===== src/rtl/am_env_scheduler_if.sv =====
// Control/config bus of the AM envelope scheduler. The master side drives
// start/stop commands, config writes and the NCO wrap pulse; the slave side
// (the scheduler) returns the applied step/depth and status.
interface am_env_scheduler_if;
    logic        i_start;
    logic        i_stop;
    logic        i_cfg_valid;
    logic        o_cfg_ready;
    logic [31:0] i_cfg_step;
    logic [15:0] i_cfg_depth_q15;
    logic        i_wrap;
    logic        o_nco_enable;
    logic [31:0] o_am_step;
    logic [15:0] o_depth_q15;
    logic [1:0]  o_state;
    logic        o_busy;

    modport master (
        output i_start, i_stop, i_cfg_valid, i_cfg_step, i_cfg_depth_q15, i_wrap,
        input  o_cfg_ready, o_nco_enable, o_am_step, o_depth_q15, o_state, o_busy
    );

    modport slave (
        input  i_start, i_stop, i_cfg_valid, i_cfg_step, i_cfg_depth_q15, i_wrap,
        output o_cfg_ready, o_nco_enable, o_am_step, o_depth_q15, o_state, o_busy
    );
endinterface


===== src/rtl/am_env_scheduler.sv =====
// AM envelope scheduler: sequences fade-in / run / fade-out of the AM depth,
// ramping at most RAMP_INC per envelope period (one i_wrap), and applies
// step/depth config writes glitch-free at envelope wrap boundaries.
module am_env_scheduler #(
    parameter logic [31:0] DEFAULT_STEP = 32'd85899,
    parameter logic [15:0] RAMP_INC     = 16'd1024
) (
    input  logic            clk,
    input  logic            rst,
    am_env_scheduler_if.slave bus
);

    typedef enum logic [1:0] {
        IDLE     = 2'd0,
        FADE_IN  = 2'd1,
        RUN      = 2'd2,
        FADE_OUT = 2'd3
    } state_t;

    localparam logic [15:0] DEPTH_MAX = 16'h7FFF;

    state_t      state, state_n;
    logic [15:0] depth, depth_n;
    logic [15:0] target, target_n;
    logic [31:0] am_step, am_step_n;
    logic        pend_valid, pend_valid_n;
    logic [31:0] pend_step, pend_step_n;
    logic [15:0] pend_depth, pend_depth_n;
    logic        cfg_ready, cfg_ready_n;
    logic        nco_en, nco_en_n;
    logic        busy, busy_n;

    logic        accept;
    logic        wrap_en;
    logic        start_cmd;
    logic        stop_cmd;
    logic [15:0] cfg_depth_sat;
    logic [15:0] sel_target;
    logic [16:0] depth_x, tgt_x, ramp_x, diff_up, diff_dn, toward_x, fade_down_x;

    // Request decode; stop wins over a coincident start.
    assign accept        = bus.i_cfg_valid && cfg_ready;
    assign wrap_en       = bus.i_wrap && nco_en;
    assign stop_cmd      = bus.i_stop;
    assign start_cmd     = bus.i_start && !bus.i_stop;
    assign cfg_depth_sat = bus.i_cfg_depth_q15[15] ? DEPTH_MAX : bus.i_cfg_depth_q15;

    // A full shadow supplies the target for this wrap before the depth step.
    assign sel_target  = pend_valid ? pend_depth : target;

    // Ramp arithmetic in 17 bits so depth +/- RAMP_INC can never wrap.
    assign depth_x     = {1'b0, depth};
    assign tgt_x       = {1'b0, sel_target};
    assign ramp_x      = {1'b0, RAMP_INC};
    assign diff_up     = tgt_x - depth_x;
    assign diff_dn     = depth_x - tgt_x;
    assign toward_x    = (tgt_x > depth_x)
                         ? depth_x + ((diff_up > ramp_x) ? ramp_x : diff_up)
                         : depth_x - ((diff_dn > ramp_x) ? ramp_x : diff_dn);
    assign fade_down_x = depth_x - ((depth_x > ramp_x) ? ramp_x : depth_x);

    // Next-state, depth ramp and config/shadow handling.
    always_comb begin
        // NOTE: every signal gets a default first so no path leaves one unassigned, which would infer a latch.
        state_n      = state;
        depth_n      = depth;
        target_n     = target;
        am_step_n    = am_step;
        pend_valid_n = pend_valid;
        pend_step_n  = pend_step;
        pend_depth_n = pend_depth;

        if (state == IDLE) begin
            // A write that landed in the shadow on the way into IDLE is applied now.
            if (pend_valid) begin
                am_step_n    = pend_step;
                target_n     = pend_depth;
                pend_valid_n = 1'b0;
            end
            if (accept) begin
                am_step_n = bus.i_cfg_step;
                target_n  = cfg_depth_sat;
            end
            if (start_cmd) begin
                state_n = FADE_IN;
                depth_n = 16'd0;
            end
        end else begin
            // Envelope boundary: pick up the shadow, then step the depth.
            if (wrap_en) begin
                target_n = sel_target;
                if (pend_valid) begin
                    am_step_n    = pend_step;
                    pend_valid_n = 1'b0;
                end
                case (state)
                    FADE_IN: begin
                        depth_n = toward_x[15:0];
                        if (toward_x == tgt_x) state_n = RUN;
                    end
                    RUN: depth_n = toward_x[15:0];
                    FADE_OUT: begin
                        if (depth == 16'd0) state_n = IDLE;
                        else                depth_n = fade_down_x[15:0];
                    end
                    default: ;
                endcase
            end
            // A write accepted alongside a wrap waits for the next wrap.
            if (accept) begin
                pend_valid_n = 1'b1;
                pend_step_n  = bus.i_cfg_step;
                pend_depth_n = cfg_depth_sat;
            end
            // Commands take effect after this cycle's depth step.
            if (stop_cmd && state != FADE_OUT) begin
                state_n = FADE_OUT;
            end else if (start_cmd && state == FADE_OUT) begin
                state_n = FADE_IN;
            end
        end

        cfg_ready_n = (state_n == IDLE) || !pend_valid_n;
        nco_en_n    = (state_n != IDLE);
        busy_n      = (state_n != IDLE);
    end

    // State and registered outputs; reset overrides everything.
    always_ff @(posedge clk) begin
        // NOTE: sequential state uses non-blocking assignments so every register samples pre-edge values.
        if (rst) begin
            state      <= IDLE;
            depth      <= 16'd0;
            target     <= 16'd0;
            am_step    <= DEFAULT_STEP;
            pend_valid <= 1'b0;
            pend_step  <= 32'd0;
            pend_depth <= 16'd0;
            cfg_ready  <= 1'b1;
            nco_en     <= 1'b0;
            busy       <= 1'b0;
        end else begin
            state      <= state_n;
            depth      <= depth_n;
            target     <= target_n;
            am_step    <= am_step_n;
            pend_valid <= pend_valid_n;
            pend_step  <= pend_step_n;
            pend_depth <= pend_depth_n;
            cfg_ready  <= cfg_ready_n;
            nco_en     <= nco_en_n;
            busy       <= busy_n;
        end
    end

    assign bus.o_state      = state;
    assign bus.o_depth_q15  = depth;
    assign bus.o_am_step    = am_step;
    assign bus.o_cfg_ready  = cfg_ready;
    assign bus.o_nco_enable = nco_en;
    assign bus.o_busy       = busy;

endmodule


===== src/flat_wrapper.sv =====
// flat-port wrapper written by rule: the top's interface ports become plain ports
module am_env_scheduler_flat 
#(
    parameter logic [31:0] DEFAULT_STEP = 32'd85899,
    parameter logic [15:0] RAMP_INC     = 16'd1024
)
  (clk, rst, bus_i_start, bus_i_stop, bus_i_cfg_valid, bus_i_cfg_step, bus_i_cfg_depth_q15, bus_i_wrap, bus_o_cfg_ready, bus_o_nco_enable, bus_o_am_step, bus_o_depth_q15, bus_o_state, bus_o_busy);
  am_env_scheduler_if bus_i ();
  input  logic clk;
  input  logic rst;
  input wire logic [$bits(bus_i.i_start)-1:0] bus_i_start;
  input wire logic [$bits(bus_i.i_stop)-1:0] bus_i_stop;
  input wire logic [$bits(bus_i.i_cfg_valid)-1:0] bus_i_cfg_valid;
  input wire logic [$bits(bus_i.i_cfg_step)-1:0] bus_i_cfg_step;
  input wire logic [$bits(bus_i.i_cfg_depth_q15)-1:0] bus_i_cfg_depth_q15;
  input wire logic [$bits(bus_i.i_wrap)-1:0] bus_i_wrap;
  output wire logic [$bits(bus_i.o_cfg_ready)-1:0] bus_o_cfg_ready;
  output wire logic [$bits(bus_i.o_nco_enable)-1:0] bus_o_nco_enable;
  output wire logic [$bits(bus_i.o_am_step)-1:0] bus_o_am_step;
  output wire logic [$bits(bus_i.o_depth_q15)-1:0] bus_o_depth_q15;
  output wire logic [$bits(bus_i.o_state)-1:0] bus_o_state;
  output wire logic [$bits(bus_i.o_busy)-1:0] bus_o_busy;
  assign bus_i.i_start = bus_i_start;
  assign bus_i.i_stop = bus_i_stop;
  assign bus_i.i_cfg_valid = bus_i_cfg_valid;
  assign bus_i.i_cfg_step = bus_i_cfg_step;
  assign bus_i.i_cfg_depth_q15 = bus_i_cfg_depth_q15;
  assign bus_i.i_wrap = bus_i_wrap;
  assign bus_o_cfg_ready = bus_i.o_cfg_ready;
  assign bus_o_nco_enable = bus_i.o_nco_enable;
  assign bus_o_am_step = bus_i.o_am_step;
  assign bus_o_depth_q15 = bus_i.o_depth_q15;
  assign bus_o_state = bus_i.o_state;
  assign bus_o_busy = bus_i.o_busy;
  am_env_scheduler #(.DEFAULT_STEP(DEFAULT_STEP), .RAMP_INC(RAMP_INC)) u_core (.clk(clk), .rst(rst), .bus(bus_i));
endmodule

===== config.mk =====
export PLATFORM = asap7
export DESIGN_NAME = am_env_scheduler_flat
export DESIGN_NICKNAME = d
export VERILOG_FILES = /design/src/rtl/am_env_scheduler_if.sv /design/src/rtl/am_env_scheduler.sv /design/src/flat_wrapper.sv
export SDC_FILE = /design/constraint.sdc
export NUM_CORES = 1
export LEC_CHECK = 0
export BUFFER_PORTS_ARGS = -buffer_cell BUFx2_ASAP7_75t_R
export CAP_MARGIN = 40
export CORE_ASPECT_RATIO = 0.6
export CORE_MARGIN = 1
export CORE_UTILIZATION = 51
export CORNER = WC
export CTS_CLUSTER_DIAMETER = 30
export DETAILED_ROUTE_END_ITERATION = 10
export PLACE_DENSITY_LB_ADDON = 0.25
export SETUP_SLACK_MARGIN = 50.0
export SKIP_LAST_GASP = 1
export SYNTH_ARGS = -nofsm -noshare
export SYNTH_HDL_FRONTEND = slang
export SYNTH_SLANG_ARGS = --single-unit

===== constraint.sdc =====
# times in ps, capacitances in fF
create_clock -name clk -period 3610 [get_ports clk]
set_input_delay 722 -clock clk [delete_from_list [all_inputs] [get_ports clk]]
set_output_delay 722 -clock clk [all_outputs]
set_load 2 [all_outputs]

# Word level (Yosys, flattened, before mapping)
# Cells that the tools add are included.
[word_totals]
reg_bits = 117
output_inout_bits = 53
wordCells = 72
[classes]
n_addsub = 5
order_cmp = 4
eq_ne = 7
n_mux = 29
bitwise = 1
n_reduce_logical = 17
[op_table]
columns = ["cell", "count"]
rows = [
  ["$mux W16", 9],
  ["$mux W32", 4],
  ["$mux W17", 3],
  ["$gt A17 B11 Y1 const B", 2],
  ["$sub A16 B16 Y17", 2],
  ["$pmux W16 S2", 1],
  ["$add A16 B17 Y17", 1],
  ["$eq A17 B16 Y1", 1],
  ["$sub A16 B17 Y17", 1],
  ["$gt A16 B11 Y1 const B", 1],
  ["$gt A16 B16 Y1", 1],
  ["$logic_not A16 Y1", 1],
  ["$sub A16 B16 Y16", 1],
  ["$mux W15", 1],
  ["$mux W2", 7],
  ["$logic_and A1 B1 Y1", 5],
  ["$eq A2 B2 Y1 const B", 2],
  ["$logic_not A2 Y1", 2],
  ["$pmux W2 S2", 1],
  ["$reduce_and A4 Y1", 1],
  ["$reduce_bool A2 Y1", 2],
  ["$mux W1", 3],
  ["$ne A3 B2 Y1 const B", 1],
  ["$reduce_bool A3 Y1", 1],
  ["other kinds (8)", 9],
]

# Longest topological paths before layout
# Gate-level depths: netlist (run 1).
[depth]
ltp_word = 15
ltp_mapped = 27
ltp_nobuf = 23

# Least setup slack after synthesis (run 1)
# OpenSTA, ideal clock, no wires.
[synth_timing]
path_kind = "register -> register"
start = "reg u_core.pend_valid"
end = "reg u_core.cfg_ready, in the netlist u_core.bus.o_cfg_ready"
setup_time_ps = 28.7
arrival_ps = 1271.7
required_time_ps = 3581.3
slack_ps = 2309.5
stages_incl_launch_ff = 27
synth_period_minus_slack_ps = 1300.5
cell_sequence = "DFFHQNx1 -> BUFx6f -> BUFx12f -> OA21x2 -> BUFx3 -> AND2x2 -> FAx1 -> INVx1 -> MAJx2 -> AO21x1 -> OA21x2 -> OA221x2 -> XNOR2x2 -> AND4x1 -> AND3x2 -> BUFx6f -> AOI221x1 -> OR2x2 -> OR4x1 -> OA221x2 -> OR5x1 -> NAND3x1 -> AND4x1 -> AND5x1 -> OR3x1 -> AO22x2 -> AO211x2"
[synth_between]
elab_chain_cells = 15
[synth_rtl]
columns = ["element", "line", "text"]
rows = [
  ["start, declared", "am_env_scheduler.sv:26", "logic pend_valid, pend_valid_n;"],
  ["start signal, assigned", "am_env_scheduler.sv:147", "pend_valid <= pend_valid_n;"],
  ["$mux W16", "am_env_scheduler.sv:49", "assign sel_target = pend_valid ? pend_depth : target;"],
  ["$sub A16 B16 Y17, on equally long branches", "am_env_scheduler.sv:56, am_env_scheduler.sv:55", ""],
  ["$gt A17 B11 Y1, on equally long branches", "am_env_scheduler.sv:59, am_env_scheduler.sv:58", ""],
  ["$mux W17, on equally long branches", "am_env_scheduler.sv:59, am_env_scheduler.sv:58", ""],
  ["$sub A16 B17 Y17 or $add A16 B17 Y17 (tied branches)", "am_env_scheduler.sv:59, am_env_scheduler.sv:58", ""],
  ["$mux W17", "am_env_scheduler.sv:58", "? depth_x + ((diff_up > ramp_x) ? ramp_x : diff_up)"],
  ["$eq A17 B16 Y1", "am_env_scheduler.sv:99", "if (toward_x == tgt_x) state_n = RUN;"],
  ["$mux W2", "am_env_scheduler.sv:99", ""],
  ["$pmux W2 S2", "am_env_scheduler.sv:96", "case (state)"],
  ["$mux W2", "am_env_scheduler.sv:90", "if (wrap_en) begin"],
  ["$mux W2", "am_env_scheduler.sv:118", "end else if (start_cmd && state == FADE_OUT) begin"],
  ["$mux W2", "am_env_scheduler.sv:116", "if (stop_cmd && state != FADE_OUT) begin"],
  ["$mux W2", "am_env_scheduler.sv:73", "if (state == IDLE) begin"],
  ["$logic_not A2 Y1", "am_env_scheduler.sv:123", "cfg_ready_n = (state_n == IDLE) || !pend_valid_n;"],
  ["$logic_or A1 B1 Y1 (*)", "am_env_scheduler.sv:123", ""],
  ["end signal, assigned", "am_env_scheduler.sv:150", "cfg_ready <= cfg_ready_n;"],
  ["end, declared", "am_env_scheduler.sv:29", "logic cfg_ready, cfg_ready_n;"],
]
# Mark *: on every way between the ends. The rest lies on a longest branch, timed or not.
# A chain may end at the register's enable or synchronous reset.

# Final worst setup path (run 1)
# Ends and elaborated chain as after synthesis.

==> results of run 1 <==
-- state kept, by name, summed over array words and instances (netlist names) --
register and flops:
u_core.bus.o_am_step 32, u_core.bus.o_cfg_ready 1, u_core.bus.o_depth_q15 16, u_core.bus.o_nco_enable 1, u_core.bus.o_state 2, u_core.pend_depth 15
u_core.pend_step 32, u_core.pend_valid 1, u_core.target 16
-- logic make-up after synthesis --
kind of cell               count (synthesis)  share of synthesized area
and+or+nand+nor                          348                     0.2290
AOI/OAI and AO/OA                        323                     0.2778
buffers and inverters                    267                     0.1262
DFF                                      116                     0.2419
xor gates and xnor gates                  92                     0.1058
adders and majority gates                 20                    0.01929
-- power by group --
group / internal [mW] / switching [mW]
combinational: 0.0467 / 0.0418
sequential: 0.0352 / 0.00279
clock: 0.0317 / 0.0150
-- synth_stat cells, types with 3 or more instances --
library cell,n,share of area
AND2x2,41,0.026
AND3x1,22,0.014
AND4x1,15,0.011
AND5x1,6,0.0050
AO211x2,3,0.0050
AO21x1,30,0.019
AO221x1,9,0.0094
AO31x2,6,0.010
AO32x1,8,0.0067
AOI21x1,10,0.0083
AOI221x1,4,0.0058
AOI22x1,5,0.0052
BUFx12f,4,0.0075
BUFx2,142,0.074
BUFx3,4,0.0025
BUFx6f,6,0.0063
DFFHQNx1,116,0.24
INVx1,108,0.034
MAJx2,19,0.018
NAND2x1,72,0.045
NAND3x1,3,0.0034
NOR2x1,49,0.031
NOR3x1,4,0.0046
OA211x2,139,0.12
OA21x2,65,0.047
OA221x2,4,0.0067
OAI21x1,22,0.018
OAI22x1,10,0.010
OR2x2,23,0.014
OR3x1,88,0.055
OR4x1,15,0.011
OR5x1,3,0.0025
XNOR2x1,3,0.0038
XNOR2x2,85,0.097
XOR2x2,4,0.0046
-- cell type report --
cell class                 count  share of cell area
multi-input combinational    783              0.6080
sequential                   116              0.2329
timing repair buffer         113             0.05728
clock buffer                  26             0.04715
inverter                     109             0.03310
tap                           94             0.01886
clock inverter                 5            0.002708
-- worst max-delay path, cell delays in order, from the launching register on --
cell	delay, ps
DFFHQNx3	195
BUFx2	134
NAND2x1	28
OA21x2	47
AND2x2	44
FAx1	45
INVx1	40
MAJx2	52
AO21x1	46
OA21x2	52
OA221x2	57
XNOR2x2	44
AND4x1	62
AND3x2	91
AOI221x1	63
OR4x1	83
OR2x2	52
OA221x2	62
OR5x1	90
NAND3x1	31
AND4x1	49
AND5x1	70
OR3x1	32
AO22x2	42
AO211x2	43
-- routing by layer --
layer,share of wire,track usage,vias up
M7,0,0,-
M1,-,-,3956
M6,0,0,0
M4,0.13,0.03720,107
M5,0.029,0.02686,0
M3,0.39,0.1678,724
M2,0.45,0.3010,5766
-- stage by stage --
step                utilization  hold WS [ps]  power [mW]
finish                   0.5370         89.21      0.1752
global route             0.5370         94.47      0.1802
CTS                      0.5370         89.41      0.1746
detailed placement       0.5102         88.95      0.1278
global placement         0.5102         88.94      0.1277
floorplan                     -         87.29      0.1216
-- how the worst max path moves through the flow --
stage	start	depth (start not counted)	slack [ps]	endpoint
after CTS	u_core.pend_valid	24	2032	u_core.bus.o_cfg_ready
after global routing	u_core.pend_valid	24	1974	u_core.bus.o_cfg_ready
after detailed placement	u_core.pend_valid	24	2036	u_core.bus.o_cfg_ready
after floorplan	u_core.pend_valid	26	2310	u_core.bus.o_cfg_ready
final	u_core.pend_valid	24	2006	u_core.bus.o_cfg_ready
after global placement	u_core.pend_valid	24	2058	u_core.bus.o_cfg_ready
-- cells in the final DEF (no fill, tap or decap), drive strengths merged, types with 4 or more instances in the layout --
| cell | count |
|---|---|
| OR3 | 88 |
| XOR2 | 4 |
| MAJ | 19 |
| AOI21 | 10 |
| AND2 | 42 |
| XNOR2 | 88 |
| AOI221 | 4 |
| AO31 | 6 |
| AO21 | 30 |
| OA211 | 139 |
| NOR3 | 4 |
| OAI21 | 22 |
| OR2 | 23 |
| DFFHQN | 116 |
| AOI22 | 5 |
| INV | 114 |
| OA21 | 65 |
| BUF | 139 |
| AND3 | 24 |
| AND4 | 17 |
| NAND2 | 74 |
| OA221 | 4 |
| OR4 | 15 |
| AO32 | 8 |
| OAI22 | 10 |
| AND5 | 6 |
| NOR2 | 49 |
| AO221 | 9 |
==> flow_summary.yaml, run 1 <==
grt:
  grt.overflow.total: 0
  grt_pass1_wl_um: 4856
  grt_start_max_net_pins: 80
  grt_pass1_vias: 9022
  grtUsageTotal: 0.1079
clocking:
  htree_levels: 4
  root_buffer: "BUFx8"
  cts_inserted_buffers: 17
  cts_hold_buffers: 0
  clock_latency_ps: 118
  cts_sinks: 116
  tritoncts: "done"
  post_cts_resized: 0
  path_clk_slew_ps: 17
  cts_max_path_buffers: 2
  postCtsSetupRepairBufs: 0
routing:
  drc: 0
  ant_nets: 0
  wl_m3_um: 1238
  drt_wl_total_um: 3144
  firstDrtPassIters: 4
  vias: 10550
  m2Wirelength_um: 1414
  drtIter0Drc: 304
  wl_per_cell_um: 2.523
  m4_length_um: 398
  viasPerCell: 8.470
sta:
  fmax_mhz: 623.3
  slew_viol_final: 0
  period_share: 0.4444
  hold_viol: 0
  worst-slew-pin-transition_ps: 248.7
  setup_viol: 0
  max-slew-margin-rel: 0.2227
  fin_crit_ps: 1604
  clock_skew_ps: 13.17
  fin_ws_ps: 2006
  grt_setup_unrepaired: "false"
  tns_ps: 0
logic_synthesis:
  synth.ff_latch_count: 116
  syn_inst: 1166
  async_flop_share: 0
  yosysWarnings: 1
  synth_nets: 1221
  syn_area_um2: 139.8
  ys_seq_area_frac: 0.2419
  syn_area_per_cell_um2: 0.1199
  synth_cell_type_count: 48
  synthFlopType: "DFFHQNx1"
floorplanning:
  num_rows: 47
  start_util: 0.5166
  die_w_um: 23.38
  die_y_um: 14.83
  pin_count: 107
  dieArea_um2: 346.6
  core_um2: 270.7
power_and_ir_drop:
  power.density_nw_per_um2: 1205
  p_leak_nw: 1868
  ir_drop_mv: 0.5193
final_layout:
  stdcell_count: 1246
  final_nets: 1195
  regArea_um2: 33.85
  num_antenna_cells: 0
  drive_gt1_frac: 0.4766
  final_area_um2: 145.3
  fillers: 1409
  multi_input_area_um2: 88.37
  area_delta_synth_final_pct: 3.952
critical_path:
  crit_type: "flip-flop to flip-flop"
  reg2regPathDepth: 24
  critPathRequiredTime_ps: 3705
  reg2reg_slack_ps: 2006
  critPathArrivalTime_ps: 1699
  crit_fanout: 52
  startpoint_type: "flip-flop"
  cp-end-kind: "flip-flop"
  r2r-end: "u_core.bus.o_cfg_ready"
  reg2reg_from: "u_core.pend_valid"
placement:
  numPlacedInstances: 1215
  hpwl_um: 2257
  port_buffers: 106
  pre_cts_slack_ps: 2036
  gp_congestion: 0.5998
  placed_area_um2: 138.1
min_path:
  hold_depth: 2
  hold_start: "u_core.target[15]"
  holdPathEnd: "u_core.target[15]"
  min_path_type: "flip-flop to flip-flop"
run_status:
  outcome: "completed"
flow_run:
  max_cap_viol_count: 0
Power figures use the tool's default switching activity.
==> inputs of run 2 (changes only) <==
Settings changed: ABC_AREA from default to 1.
Clock period 3610 ps to 1580 ps, I/O delays scaled along.
==> run 2 against run 1 <==
Net effect: utilization grew 1.3 points; area after synthesis grew 27%; sequential power grew 130%; total power grew to 2.8 times the previous value; critical path depth grew 6; setup slack lost 1900 ps; worst hold slack lost 12 ps; maximum frequency grew 9.2%; global-route usage grew 2.0 points.
==> flow_summary.yaml, run 2 <==
routing:
  drtIter0Drc: 221
  wl_per_cell_um: 2.502
  m2Wirelength_um: 1812
  ant_nets: 0
  drt_wl_total_um: 4499
  drc: 0
  vias: 14400
  wl_m3_um: 1945
  firstDrtPassIters: 4
  viasPerCell: 8.011
  m4_length_um: 630
critical_path:
  slowest_stage: "DFFHQNx3"
  critPathRequiredTime_ps: 1662
  startpoint_type: "flip-flop"
  cp_slowest_stage_delay_ps: 114
  crit_fanout: 59
  r2r-end: "u_core.bus.o_nco_enable"
  cp_common_cell: "OAI21x1"
  crit_type: "flip-flop to flip-flop"
  reg2reg_from: "u_core.pend_valid"
  reg2reg_slack_ps: 111
  cp-end-kind: "flip-flop"
  reg2regPathDepth: 30
  critPathArrivalTime_ps: 1550
final_layout:
  stdcell_count: 1798
  final_nets: 1735
  fillers: 1871
  post-route-util: 0.5500
  drive_gt1_frac: 0.2382
  final_common_cell: "INVx1"
  num_antenna_cells: 0
  area_delta_synth_final_pct: 6.757
  final_area_um2: 189.1
  final_cell_mix: "INVx1, AOI21x1, NAND2x1"
placement:
  port_buffers: 106
  placed_area_um2: 181.3
  hpwl_um: 3581
  pre_cts_slack_ps: 152.7
  gp_congestion: 0.6304
  numPlacedInstances: 1767
clocking:
  cts_sinks: 116
  root_buffer: "BUFx8"
  path_clk_slew_ps: 17
  clock_latency_ps: 114
  postCtsSetupRepairBufs: 0
  htree_levels: 4
  cts_hold_buffers: 0
  post_cts_resized: 0
  cts_max_path_buffers: 2
  tritoncts: "done"
  cts_inserted_buffers: 17
logic_synthesis:
  synth_largest_area_cell: "DFFHQNx1"
  synth.ff_latch_count: 116
  synth_top_area_share: 0.1909
  synthFlopType: "DFFHQNx1"
  syn_inst: 1634
  synth.most_common_cell: "INVx1"
  synth_cell_type_count: 37
  syn_area_per_cell_um2: 0.1084
  synth_commonest_cells: "INVx1, AOI21x1, NAND2x1"
  syn_area_um2: 177.2
  ys_seq_area_frac: 0.1909
  async_flop_share: 0
  yosysWarnings: 1
  synth_area_leaders: "DFFHQNx1, AOI21x1, NAND2x1"
  synth_nets: 1689
sta:
  worst-slew-pin-transition_ps: 295.2
  fmax_mhz: 680.9
  slew_viol_final: 0
  grt_setup_unrepaired: "false"
  tns_ps: 0
  clock_skew_ps: 10.44
  holdWs_ps: 76.93
  max-slew-margin-rel: 0.07758
  period_share: 0.9295
  setup_viol: 0
  fin_crit_ps: 1469
  fin_ws_ps: 111.4
  hold_viol: 0
floorplanning:
  die_y_um: 16.44
  core_um2: 343.9
  dieArea_um2: 428.4
  pin_count: 107
  start_util: 0.5152
  die_w_um: 26.06
  num_rows: 53
min_path:
  hold_depth: 1
  holdPathEnd: "u_core.pend_step[27]"
  hold_start: "u_core.pend_step[27]"
  min_path_type: "flip-flop to flip-flop"
power_and_ir_drop:
  ir_drop_mv: 1.012
  power.density_nw_per_um2: 2576
  p_leak_nw: 2252
  power_uw: 487.2
flow_run:
  max_cap_viol_count: 0
grt:
  grtUsageTotal: 0.1278
  grt_start_max_net_pins: 60
  grt_pass1_wl_um: 6887
  grt.overflow.total: 0
  grt_pass1_vias: 12760
run_status:
  outcome: "completed"
## run 2: layout make-up
class	instances	area [µm²]	area share
multi-input cells	1162	123.6	0.6536
repair buffers	124	9.113	0.04818
well taps	106	3.091	0.01634
clock inverters	3	0.2479	0.001311
inverters	259	11.66	0.06167
flip-flops and latches	116	33.85	0.1790
clock buffers	28	7.552	0.03993
## run 2: worst max-delay path, delay by kind of cell (launching register included)
kind	cells	cell delay, ps
AOI/OAI and AO/OA	15	533
xor gates and xnor gates	1	58
adders and majority gates	1	35
buffers and inverters	3	169
DFF	1	114
and+or+nand+nor	10	484
## run 2: power breakdown
part           switching (mW)  total, mW  internal [mW]
Combinational           0.178      0.283          0.104
Sequential            0.00810     0.0894         0.0810
Clock                  0.0346      0.114         0.0797
## run 2: worst max path at each step
stage                                 start                 endpoint  slack [ps]  cells after the start
after detailed placement  u_core.pend_valid    u_core.bus.o_state[1]         153                     31
after floorplan           u_core.pend_valid  u_core.bus.o_nco_enable         380                     31
after global placement    u_core.pend_valid  u_core.bus.o_nco_enable         179                     30
final                     u_core.pend_valid  u_core.bus.o_nco_enable         111                     30
after global routing      u_core.pend_valid    u_core.bus.o_state[1]          55                     31
after CTS                 u_core.pend_valid    u_core.bus.o_state[0]         144                     31
## run 2: cell families after synthesis
family	Yosys count	share of synthesized area
compound gates	592	0.3672
xor+xnor	45	0.04074
fa+ha+maj	2	0.001893
buf+inv	356	0.1114
flops	116	0.1909
simple gates	523	0.2878
## run 2: layer usage
metal / up-vias / global-route usage / part of all wire
M1: 5413 / - / -
M2: 7795 / 0.3285 / 0.40
M3: 1057 / 0.2293 / 0.43
M4: 136 / 0.04664 / 0.14
M5: 2 / 0.01952 / 0.025
M6: 0 / 0 / 0
M7: - / 0 / 0
==> inputs of run 3 (changes only) <==
Settings changed: BUFFER_PORTS_ARGS -buffer_cell BUFx2_ASAP7_75t_R to -buffer_cell BUFx3_ASAP7_75t_R.
==> run 3 against run 2 <==
Net effect: global-route usage fell by 0.13 points; first-iteration DRC count rose by 10%; critical endpoint unchanged; maximum frequency rose by 0.58%; sequential share of layout area fell by 0.17 points; critical path type unchanged; setup slack improved by 8.4 ps.
==> flow_summary.yaml, run 3 (synthesized netlist as in run 2, its figures left out) <==
routing:
  m4_length_um: 589
  wl_m3_um: 1960
  firstDrtPassIters: 4
  drt_wl_total_um: 4481
  ant_nets: 0
  vias: 14270
  drtIter0Drc: 243
  viasPerCell: 7.931
  m2Wirelength_um: 1843
  drc: 0
  wl_per_cell_um: 2.491
placement:
  port_buffers: 106
  gp_congestion: 0.6378
  hpwl_um: 3585
  placed_area_um2: 182.8
grt:
  grt_pass1_vias: 12720
  grt_pass1_wl_um: 6813
  grtUsageTotal: 0.1264
  grt_start_max_net_pins: 48
  grt.overflow.total: 0
sta:
  slew_viol_final: 0
  clock_skew_ps: 12.20
  period_share: 0.9242
  fin_crit_ps: 1460
  hold_viol: 0
  max-slew-margin-rel: 0.1329
  fmax_mhz: 684.8
  grt_setup_unrepaired: "false"
  setup_viol: 0
  worst-slew-pin-transition_ps: 277.5
  tns_ps: 0
final_layout:
  fillers: 1822
  final_area_um2: 190.9
  final_nets: 1736
  area_delta_synth_final_pct: 7.769
  num_antenna_cells: 0
  regArea_um2: 33.85
  post-route-util: 0.5552
  final_cell_mix: "INVx1, AOI21x1, NAND2x1"
  multi_input_area_um2: 123.8
  final_common_cell: "INVx1"
  drive_gt1_frac: 0.2398
run_status:
  outcome: "completed"
clocking:
  tritoncts: "done"
  cts_sinks: 116
  cts_max_path_buffers: 2
  root_buffer: "BUFx8"
  clock_latency_ps: 117
  path_clk_slew_ps: 18
  htree_levels: 4
  cts_inserted_buffers: 17
floorplanning:
  dieArea_um2: 428.4
  die_y_um: 16.44
  num_rows: 53
  core_um2: 343.9
  die_w_um: 26.06
  start_util: 0.5152
  pin_count: 107
power_and_ir_drop:
  swShare: 0.4521
  p_leak_nw: 2322
  p_seq_frac: 0.183
  power_uw: 489.6
  ir_drop_mv: 0.9371
  p_switching_uw: 221.4
  power.density_nw_per_um2: 2564
  clock_power_share: 0.230
  comb_power_share: 0.587
  internal_power_uw: 265.9
critical_path:
  reg2regPathDepth: 30
  crit_fanout: 44
  crit_type: "flip-flop to flip-flop"
  cp_slowest_stage_delay_ps: 136
  slowest_stage: "DFFHQNx3"
  startpoint_type: "flip-flop"
  cp_common_cell: "AOI21x1"
  cp-end-kind: "flip-flop"
  critPathRequiredTime_ps: 1662
  critPathArrivalTime_ps: 1542
min_path:
  min_path_type: "flip-flop to flip-flop"
  hold_depth: 1
flow_run:
  max_cap_viol_count: 0
==> run 3: worst max-delay path: cells and delay by family, from the launching register on <==
kind / cells / cell delay (ps)
compound gates: 14 / 587
simple gates: 11 / 436
buf+inv: 4 / 166
flops: 1 / 136
xor+xnor: 1 / 52
==> run 3: worst paths after layout <==
kind / from / endpoint / slack (ps)
max: u_core.pend_valid / u_core.bus.o_nco_enable / 120
min: u_core.pend_step[20] / u_core.pend_step[20] / 77
max reg2reg: u_core.pend_valid / u_core.bus.o_nco_enable / 120
min reg2reg: u_core.pend_step[20] / u_core.pend_step[20] / 77
==> run 3: routing by layer <==
metal,GRT usage,share of wire
M2,0.3303,0.41
M6,0,0
M5,0.01778,0.020
M4,0.03975,0.13
M3,0.2285,0.44
M7,0,0
==> run 3: cell type report <==
cell class | count | area share
multi-input cells | 1162 | 0.6484
clock buffers | 28 | 0.03879
flip-flops and latches | 116 | 0.1773
repair buffers | 125 | 0.05682
well taps | 106 | 0.01619
inverters | 259 | 0.06109
clock inverters | 3 | 0.001375
==> run 3: what timing repair did <==
item                                   4_1_cts  5_1_grt
setup endpoints to repair                    0        3
resized for setup                            0        2
endpoints found under the hold margin        0        0
hold buffers                                 0        0
setup buffers                                0        3
==> run 3: power by group through the flow <==
| stage | registers, mW | clock network [mW] | logic, mW |
|---|---|---|---|
| 2_1_floorplan | 0.0878 | 0 | 0.249 |
| 3_3_place_gp | 0.0911 | 0 | 0.280 |
| 3_5_place_dp | 0.0912 | 0 | 0.282 |
| 4_1_cts | 0.0894 | 0.113 | 0.283 |
| 5_1_grt | 0.0900 | 0.116 | 0.299 |
| 6_report | 0.0895 | 0.113 | 0.287 |
==> run 3: metrics by stage <==
stage,setup slack [ps],cells,hold WS [ps]
2_1_floorplan,380.3,1634,74.43
3_5_place_dp,132.7,1765,76.99
3_3_place_gp,151.5,1765,75.93
5_1_grt,50.85,1799,78.81
6_report,119.8,1799,77.18
4_1_cts,114.5,1796,77.19
